$ cat config.mk
export PLATFORM = asap7
export DESIGN_NAME = ws2811_frame_feeder
export DESIGN_NICKNAME = d
export VERILOG_FILES = /design/src/rtl/ws2811_frame_feeder_pkg.sv /design/src/rtl/ws2811_frame_feeder_pixel_bank.sv /design/src/rtl/ws2811_frame_feeder.sv
export SDC_FILE = /design/constraint.sdc
export NUM_CORES = 1
export LEC_CHECK = 0
export BUFFER_PORTS_ARGS = -buffer_cell BUFx2_ASAP7_75t_R
export CORE_MARGIN = 1.2
export CORE_UTILIZATION = 63
export CORNER = BC
export CTS_CLUSTER_DIAMETER = 8
export DETAILED_ROUTE_END_ITERATION = 12
export PLACE_DENSITY_LB_ADDON = 0.08
export SLEW_MARGIN = 30
export SYNTH_ARGS = -nofsm -noshare
export SYNTH_HDL_FRONTEND = slang
export SYNTH_SLANG_ARGS = --single-unit
$ cat constraint.sdc
# times in ps, capacitances in fF
create_clock -name i_clkin -period 325 [get_ports i_clkin]
set_clock_uncertainty 5 [all_clocks]
set_input_delay 65 -clock i_clkin [delete_from_list [all_inputs] [get_ports i_clkin]]
set_output_delay 65 -clock i_clkin [all_outputs]
set_load 5 [all_outputs]
$ cat src/rtl/ws2811_frame_feeder_pkg.sv
// Shared definitions for the WS2811 byte feeder and serialiser: FSM encoding,
// byte width and the default latch-gap length derived from the system clock.
package ws2811_frame_feeder_pkg;

    typedef enum logic [1:0] {
        ST_IDLE   = 2'd0,
        ST_STREAM = 2'd1,
        ST_GAP    = 2'd2
    } state_t;

    localparam int BYTE_W             = 8;
    localparam int CLKIN_HZ           = 12_000_000;
    localparam int LATCH_GAP_US       = 80;
    localparam int DEFAULT_GAP_CYCLES = (CLKIN_HZ / 1_000_000) * LATCH_GAP_US;

    // A 1-cycle gap still needs a 1-bit counter.
    function automatic int gap_width(input int cycles);
        return (cycles > 1) ? $clog2(cycles) : 1;
    endfunction

endpackage

$ cat src/rtl/ws2811_frame_feeder_pixel_bank.sv
// Two pixel-byte register banks: the host writes the back bank, the streamer
// reads whichever bank rd_sel names (lets a swap and a frame start share an edge).
module ws2811_frame_feeder_pixel_bank
    import ws2811_frame_feeder_pkg::*;
#(
    parameter int NUM_BYTES = 16,
    parameter int ADDR_W    = 4
) (
    input  logic              i_clk,
    input  logic              i_rst_n,
    input  logic              i_front,
    input  logic              i_we,
    input  logic [ADDR_W-1:0] i_waddr,
    input  logic [BYTE_W-1:0] i_wdata,
    input  logic              i_rd_sel,
    input  logic [ADDR_W-1:0] i_rd_addr,
    output logic [BYTE_W-1:0] o_rd_data
);

    logic [BYTE_W-1:0] w_bank0 [NUM_BYTES];
    logic [BYTE_W-1:0] w_bank1 [NUM_BYTES];

    genvar gi;
    generate
        for (gi = 0; gi < NUM_BYTES; gi++) begin : g_byte
            logic [BYTE_W-1:0] r_b0;
            logic [BYTE_W-1:0] r_b1;
            // Addresses beyond NUM_BYTES-1 match no slot and are dropped here.
            always_ff @(posedge i_clk or negedge i_rst_n) begin
                if (!i_rst_n) begin
                    r_b0 <= '0;
                    r_b1 <= '0;
                end else if (i_we && (i_waddr == ADDR_W'(gi))) begin
                    if (i_front) begin
                        r_b0 <= i_wdata;
                    end else begin
                        r_b1 <= i_wdata;
                    end
                end
            end
            assign w_bank0[gi] = r_b0;
            assign w_bank1[gi] = r_b1;
        end
    endgenerate

    assign o_rd_data = i_rd_sel ? w_bank1[i_rd_addr] : w_bank0[i_rd_addr];

endmodule

$ cat src/rtl/ws2811_frame_feeder.sv
// Double-buffered frame source for the WS2811 serialiser: streams the front
// bank over VALID/READY, then holds BUSY through the LED latch gap.
module ws2811_frame_feeder
    import ws2811_frame_feeder_pkg::*;
#(
    parameter int NUM_BYTES  = 16,
    parameter int ADDR_W     = 4,
    parameter int GAP_CYCLES = DEFAULT_GAP_CYCLES
) (
    input  logic              i_clkin,
    input  logic              i_resetn,
    input  logic              i_we,
    input  logic [ADDR_W-1:0] i_waddr,
    input  logic [BYTE_W-1:0] i_wdata,
    input  logic              i_swap,
    input  logic              i_start,
    output logic [BYTE_W-1:0] o_data,
    output logic              o_valid,
    input  logic              i_ready,
    output logic              o_last,
    output logic              o_busy,
    output logic              o_swapped
);

    localparam int                GAP_W    = gap_width(GAP_CYCLES);
    localparam logic [ADDR_W-1:0] LAST_IDX = ADDR_W'(NUM_BYTES - 1);
    localparam logic [GAP_W-1:0]  GAP_LOAD = GAP_W'(GAP_CYCLES - 1);

    state_t            r_state, w_state_next;
    logic [ADDR_W-1:0] r_idx, w_idx_next;
    logic [GAP_W-1:0]  r_gap_cnt, w_gap_next;
    logic [BYTE_W-1:0] r_data, w_data_next;
    logic              r_valid, w_valid_next;
    logic              r_last, w_last_next;
    logic              r_busy, w_busy_next;
    logic              r_front, r_swap_pend, r_swapped;

    logic              w_xfer, w_final, w_swap_req, w_do_swap, w_rd_sel;
    logic [ADDR_W-1:0] w_idx_inc, w_rd_addr;
    logic [BYTE_W-1:0] w_rd_data;

    assign w_xfer     = (r_state == ST_STREAM) && r_valid && i_ready;
    assign w_final    = w_xfer && r_last;
    // A SWAP on the same edge as START or the final transfer counts as pending.
    assign w_swap_req = r_swap_pend | i_swap;
    assign w_do_swap  = w_swap_req && ((r_state == ST_IDLE) || w_final);
    assign w_rd_sel   = r_front ^ w_do_swap;
    assign w_idx_inc  = r_idx + 1'b1;
    assign w_rd_addr  = (r_state == ST_IDLE) ? '0 : w_idx_inc;

    ws2811_frame_feeder_pixel_bank #(
        .NUM_BYTES (NUM_BYTES),
        .ADDR_W    (ADDR_W)
    ) u_bank (
        .i_clk     (i_clkin),
        .i_rst_n   (i_resetn),
        .i_front   (r_front),
        .i_we      (i_we),
        .i_waddr   (i_waddr),
        .i_wdata   (i_wdata),
        .i_rd_sel  (w_rd_sel),
        .i_rd_addr (w_rd_addr),
        .o_rd_data (w_rd_data)
    );

    always_comb begin
        w_state_next = r_state;
        w_idx_next   = r_idx;
        w_gap_next   = r_gap_cnt;
        w_data_next  = r_data;
        w_valid_next = r_valid;
        w_last_next  = r_last;
        w_busy_next  = r_busy;
        case (r_state)
            ST_IDLE: begin
                if (i_start) begin
                    w_state_next = ST_STREAM;
                    w_idx_next   = '0;
                    w_data_next  = w_rd_data;
                    w_valid_next = 1'b1;
                    w_last_next  = 1'b0;
                    w_busy_next  = 1'b1;
                end
            end
            ST_STREAM: begin
                if (w_xfer) begin
                    if (r_last) begin
                        w_state_next = ST_GAP;
                        w_valid_next = 1'b0;
                        w_last_next  = 1'b0;
                        w_gap_next   = GAP_LOAD;
                    end else begin
                        w_idx_next   = w_idx_inc;
                        w_data_next  = w_rd_data;
                        w_last_next  = (w_idx_inc == LAST_IDX);
                    end
                end
            end
            ST_GAP: begin
                if (r_gap_cnt == '0) begin
                    w_state_next = ST_IDLE;
                    w_busy_next  = 1'b0;
                end else begin
                    w_gap_next   = r_gap_cnt - 1'b1;
                end
            end
            default: begin
                w_state_next = ST_IDLE;
                w_valid_next = 1'b0;
                w_last_next  = 1'b0;
                w_busy_next  = 1'b0;
            end
        endcase
    end

    always_ff @(posedge i_clkin or negedge i_resetn) begin
        if (!i_resetn) begin
            r_state     <= ST_IDLE;
            r_idx       <= '0;
            r_gap_cnt   <= '0;
            r_data      <= '0;
            r_valid     <= 1'b0;
            r_last      <= 1'b0;
            r_busy      <= 1'b0;
            r_front     <= 1'b0;
            r_swap_pend <= 1'b0;
            r_swapped   <= 1'b0;
        end else begin
            r_state     <= w_state_next;
            r_idx       <= w_idx_next;
            r_gap_cnt   <= w_gap_next;
            r_data      <= w_data_next;
            r_valid     <= w_valid_next;
            r_last      <= w_last_next;
            r_busy      <= w_busy_next;
            r_front     <= r_front ^ w_do_swap;
            r_swap_pend <= w_swap_req & ~w_do_swap;
            r_swapped   <= w_do_swap;
        end
    end

    assign o_data    = r_data;
    assign o_valid   = r_valid;
    assign o_last    = r_last;
    assign o_busy    = r_busy;
    assign o_swapped = r_swapped;

endmodule

==> results of run 1 <==
-- report_power, final --
part	leakage [nW]	internal, mW	total (mW)	switching [mW]
sequential	35.9	1.33	1.43	0.100
combinational	90.5	0.242	0.447	0.205
clock	7.13	0.640	1.11	0.469
total	134	2.22	2.99	0.774
-- worst max-delay path: cells and delay by family (launching register included) --
family | cells | cell delay, ps
and+or+nand+nor | 5 | 163
DFF | 1 | 66
AOI/OAI and AO/OA | 1 | 12
buffers and inverters | 1 | 30
-- metrics by stage --
stage	worst slack [ps]	util [%]	power, mW	hold WS (ps)	cell area (um2)
final	19.4	70.2	2.99	3.24	239
after global placement	37.5	67.7	1.89	32.5	230
after detailed placement	32.6	67.7	1.90	33.9	230
after global routing	18.7	70.2	3.06	0.568	239
after CTS	30.3	70.2	2.99	2.74	239
after floorplan	72.3	-	1.82	31.5	230
-- cells by family (layout without fill, tap and decap cells) --
group	Yosys count	in the layout	synth area share [%]
AOI/OAI and AO/OA	494	494	24.0
and+or+nand+nor	502	502	20.7
buffers and inverters	164	156	5.15
xor gates and xnor gates	5	5	0.368
other	1	286	0.0201
DFF	286	286	49.8
-- Yosys cell counts --
cell,count
AOI211x1,21
NAND2x2,3
OAI21x1,10
OA211x2,19
OA21x2,190
DFFASRHQNx1,286
AND3x1,95
OR2x2,3
AND4x1,15
TIEHIx1,1
NAND2x1,207
BUFx4f,2
OR3x1,15
NOR2x1,89
NAND3x1,1
AOI22x1,4
BUFx2,116
AOI221x1,3
AO32x1,19
BUFx6f,3
AOI21x1,9
AND5x1,2
OA22x2,13
AO221x1,4
XOR2x2,3
BUFx3,5
XNOR2x2,2
AO21x1,178
OR5x1,6
OR4x1,21
AND2x2,44
AND2x4,1
AO22x1,20
INVx1,38
OA31x2,1
OA222x2,3
-- routing by layer --
metal	track usage, %	wire length [um]	vias to the layer above
M3	28.3	2510	1367
M6	0	0	0
M5	2.30	112	2
M2	34.3	1670	8631
M7	0	0	-
M4	3.13	732	112
M1	-	-	5278
-- final timing paths --
kind	startpoint	to	slack (ps)	cells past startpoint
min in group i_clkin	i_swap	r_swap_pend$_DFF_PN0_	6	2
worst min-delay path	i_resetn	u_bank.g_byte[0].r_b1[0]$_DFFE_PN0P_	3	1
worst min register to register	r_gap_cnt[9]$_DFFE_PN0P_	r_gap_cnt[9]$_DFFE_PN0P_	34	1
max in group asynchronous	i_resetn	u_bank.g_byte[15].r_b1[3]$_DFFE_PN0P_	215	2
worst max-delay path	r_idx[0]$_DFFE_PN0P_	o_data[5]$_DFFE_PN0P_	19	7
worst max register to register	r_idx[0]$_DFFE_PN0P_	o_data[5]$_DFFE_PN0P_	19	7
-- flip-flops by register name (all words and copies together), names as in the netlist --
name and count:
o_swapped 1, r_gap_cnt 10, r_front 1, o_last 1
u_bank.g_byte.r_b0 128, o_data 8, o_busy 1, r_idx 4
r_state 2, u_bank.g_byte.r_b1 128, o_valid 1, r_swap_pend 1
-- final cells by class --
cell class / instances / area share, %
flip-flops and latches: 286 / 45.4
multi-input cells: 1001 / 41.1
tie cells: 286 / 5.24
clock buffers: 54 / 3.47
repair buffers: 62 / 2.29
well taps: 136 / 1.66
inverters: 38 / 0.697
clock inverters: 2 / 0.0672
==> impl_metrics.json, run 1 <==
{
  "period_share_pct": 94.0,
  "maxCapViolCount": 0,
  "syn_avg_cell_area_um2": 0.150,
  "rsz0062_at_grt": "false",
  "netlist_area_um2": 218,
  "drt-vias-per-instance": 8.25,
  "netlist_instances": 1452,
  "maxSlewViolCount": 0,
  "antennaDiodeCount": 0,
  "max_freq_mhz": 3270,
  "cts_setup_buffers": 0,
  "cts_max_path_buffers": 3,
  "holdBufCountCts": 0,
  "slowest_stage": "DFFASRHQNx1",
  "io_buffers": 29,
  "fill_cells": 1762,
  "hold_violations": 0,
  "drcViolationCount": 0,
  "worstSetupPathType": "reg2reg",
  "wl_mm": 5.03,
  "finalSetupViolations": 0,
  "outcome": "completed",
  "period_minus_slack_ps": 306,
  "track_usage_pct": 13.8,
  "root_buffer": "BUFx4",
  "dp_hpwl_mm": 3.30,
  "peakVddDrop_mv": 3.88,
  "fin_nets": 1728,
  "area_growth_pct": 9.56,
  "chipWidth_um": 21.0,
  "slew_headroom_pct": 51.1,
  "yosysWarnings": 1,
  "ant_nets": 0,
  "dp_cells": 1809,
  "regArea_um2": 108,
  "initialDrtViolationCount": 367,
  "dieHeight_um": 21.0,
  "clkTransAtPathRegs_ps": 14,
  "hold_class": "in2async",
  "start_util_pct": 64.0,
  "cp.required_ps": 376,
  "worstMarginPinSlew_ps": 156,
  "grt_pass1_wl_mm": 7.73,
  "power_density_nw_per_um2": 12500,
  "ys_ff_latch": 286,
  "pin_count": 30,
  "synth_top_area_share_pct": 49.8,
  "die_area_um2": 441,
  "cts_tree": "done",
  "grt_max_degree": 84,
  "cts_resized": 0,
  "cts_made_buffers": 35,
  "grt_pass1_vias": 13600,
  "grt-ovfl-total": 0,
  "synth_top_cell_by_area": "DFFASRHQNx1",
  "clock_latency_ps": 72,
  "multi_input_area_um2": 98.2,
  "drive_gt1_share_pct": 23.2,
  "clock_sink_count": 286,
  "path_cells": "BUFx6f -> OR3x1 -> NAND3x1 -> NAND2x1 -> OR4x1 -> AND4x1 -> AOI211x1",
  "critPathLaunchType": "flip-flop",
  "h-tree-depth": 2,
  "cp.arrival_ps": 357,
  "mostFrequentLayoutCells": "286 x DFFASRHQNx1, 286 x TIEHIx1, 206 x NAND2x1",
  "wl_per_cell_um": 2.70,
  "seq_area_frac_synth_pct": 49.8,
  "critPathCaptureType": "flip-flop",
  "setup_tns_ps": 0,
  "synth_cell_types": 36,
  "rows": 68,
  "worstPathMaxFanout": 45,
  "synthTopCellsByArea": "DFFASRHQNx1 50%, OA21x2 8.9%, NAND2x1 8.3%",
  "layoutNonFillerInstCount": 1865,
  "num_vias": 15400,
  "power.leakage_nw": 134,
  "gp_congestion": 0.587,
  "detailedRoute.firstPassIterationCount": 4,
  "core_area_um2": 340,
  "max_stage_delay_ps": 66
}
No activity file was read; power rests on OpenSTA's default activity.
==> run 2: changes to the inputs <==
--- a/config.mk
+++ b/config.mk
@@ -11,7 +11,7 @@
 export CORNER = BC
 export CTS_CLUSTER_DIAMETER = 8
 export DETAILED_ROUTE_END_ITERATION = 12
-export PLACE_DENSITY_LB_ADDON = 0.08
+export PLACE_DENSITY = 0.9
 export SLEW_MARGIN = 30
 export SYNTH_ARGS = -nofsm -noshare
 export SYNTH_HDL_FRONTEND = slang
==> impl_metrics.json, run 2 (same netlist as run 1, synthesis figures left out) <==
{
  "die_area_um2": 441,
  "power_density_nw_per_um2": 12600,
  "regArea_um2": 108,
  "detailedRoute.firstPassIterationCount": 4,
  "worstMarginPinSlew_ps": 239,
  "worstPathMaxFanout": 27,
  "r2r_end": "o_data[7]$_DFFE_PN0P_",
  "critPathCaptureType": "flip-flop",
  "multi_input_area_um2": 98.2,
  "holdPathEnd": "r_swap_pend$_DFF_PN0_",
  "clock_latency_ps": 73,
  "dp_hpwl_mm": 3.34,
  "reg_top3": "u_bank.g_byte.r_b0 (128), u_bank.g_byte.r_b1 (128), r_gap_cnt (10)",
  "p_total_mw": 3.01,
  "drive_gt1_share_pct": 23.1,
  "path_cells": "NAND2x2 -> BUFx3 -> NAND2x2 -> AO32x1 -> AO21x1 -> OA22x2 -> AND3x1 -> AOI211x1",
  "ant_nets": 0,
  "dieHeight_um": 21.0,
  "start_util_pct": 64.0,
  "slew_headroom_pct": 25.2,
  "area_growth_pct": 9.47,
  "worst-path-buf-inv": 1,
  "cts_resized": 0,
  "drt-vias-per-instance": 8.32,
  "path_delay_family": "compound AO/OA/AOI/OAI gates",
  "setup_tns_ps": 0,
  "grt_max_degree": 75,
  "whs_path_depth": 2,
  "slowest_stage": "DFFASRHQNx1",
  "h-tree-depth": 2,
  "fin_nets": 1722,
  "num_vias": 15500,
  "cts_tree": "done",
  "max_freq_mhz": 3420,
  "pin_count": 30,
  "path_common_cell": "NAND2x2",
  "drcViolationCount": 0,
  "power.leakage_nw": 133,
  "peakVddDrop_mv": 4.39,
  "grt_pass1_wl_mm": 7.55,
  "grt-ovfl-total": 0,
  "wl_per_cell_um": 2.63,
  "maxSlewViolCount": 0,
  "track_usage_pct": 13.4,
  "period_minus_slack_ps": 292,
  "cts_max_path_buffers": 3,
  "clkTransAtPathRegs_ps": 12,
  "rsz0062_at_grt": "false",
  "worstSetupPathType": "reg2reg",
  "antennaDiodeCount": 0,
  "cts_made_buffers": 34,
  "period_share_pct": 90.0,
  "hold_violations": 0,
  "max_stage_delay_ps": 49,
  "cp.required_ps": 374,
  "reg2reg_slack_ps": 33,
  "core_area_um2": 340,
  "io_buffers": 29,
  "initialDrtViolationCount": 522,
  "finalSetupViolations": 0,
  "cts_setup_buffers": 0,
  "chipWidth_um": 21.0,
  "rows": 68,
  "reg2regPathDepth": 8,
  "mostFrequentLayoutCells": "286 x DFFASRHQNx1, 286 x TIEHIx1, 206 x NAND2x1",
  "holdBufCountCts": 0,
  "cp.arrival_ps": 341,
  "grt_pass1_vias": 13700,
  "hp-start": "i_swap",
  "maxCapViolCount": 0,
  "hold_class": "in2reg",
  "fill_cells": 1576,
  "r2r_start": "r_state[1]$_DFFE_PN0P_",
  "wl_mm": 4.90,
  "clock_sink_count": 286,
  "gp_congestion": 0.673,
  "critPathLaunchType": "flip-flop",
  "outcome": "completed",
  "root_buffer": "BUFx4"
}
[run 2: cell types whose count changed in the layout (fill, tap and decap cells not counted), sizes merged]
cell | before | now
BUF | 116 | 111
INV | 40 | 42
[run 2: where the power goes]
| group | internal [mW] | total, mW | switching [mW] |
|---|---|---|---|
| logic | 0.241 | 0.446 | 0.205 |
| registers | 1.33 | 1.44 | 0.110 |
| clock network | 0.644 | 1.12 | 0.477 |
| total | 2.22 | 3.01 | 0.792 |
[run 2: how the worst max path moves through the flow]
stage | end | slack, ps | depth (start not counted) | start
floorplan | u_bank.g_byte[8].r_b0[5]$_DFFE_PN0P_ | 72 | 9 | i_waddr[2]
global placement | o_data[2]$_DFFE_PN0P_ | 52 | 8 | r_state[0]$_DFFE_PN0P_
detailed placement | o_data[6]$_DFFE_PN0P_ | 51 | 7 | r_state[0]$_DFFE_PN0P_
CTS | o_data[7]$_DFFE_PN0P_ | 47 | 8 | r_state[1]$_DFFE_PN0P_
global route | o_data[7]$_DFFE_PN0P_ | 30 | 8 | r_state[1]$_DFFE_PN0P_
finish | o_data[7]$_DFFE_PN0P_ | 33 | 8 | r_state[1]$_DFFE_PN0P_
[run 2: per-stage QoR]
step                      hold slack, ps  util [%]  setup WS, ps  instances  cell area [um2]
after floorplan                     31.5         -          72.3       1737              230
after global placement              32.6      67.6          52.1       1804              230
after detailed placement            34.3      67.6          51.2       1804              230
after CTS                           3.48      70.1          46.9       1862              238
after global routing                1.17      70.1          29.8       1862              238
final                               4.68      70.1          32.6       1862              238
[run 2: layout make-up]
class / count / share of cell area (%)
multi-input combinational: 1001 / 41.2
timing repair buffer: 57 / 2.13
inverter: 38 / 0.697
clock buffer: 54 / 3.47
sequential: 286 / 45.5
clock inverter: 4 / 0.141
tap: 136 / 1.66
tie: 286 / 5.25
[run 2: metal layers]
| layer | vias up | GRT usage [%] | wire (um) |
|---|---|---|---|
| M1 | 5269 | - | - |
| M6 | 0 | 0 | 9 |
| M2 | 8421 | 30.4 | 1380 |
| M5 | 8 | 3.25 | 173 |
| M4 | 164 | 4.04 | 827 |
| M3 | 1621 | 28.1 | 2510 |
| M7 | - | 0 | 0 |
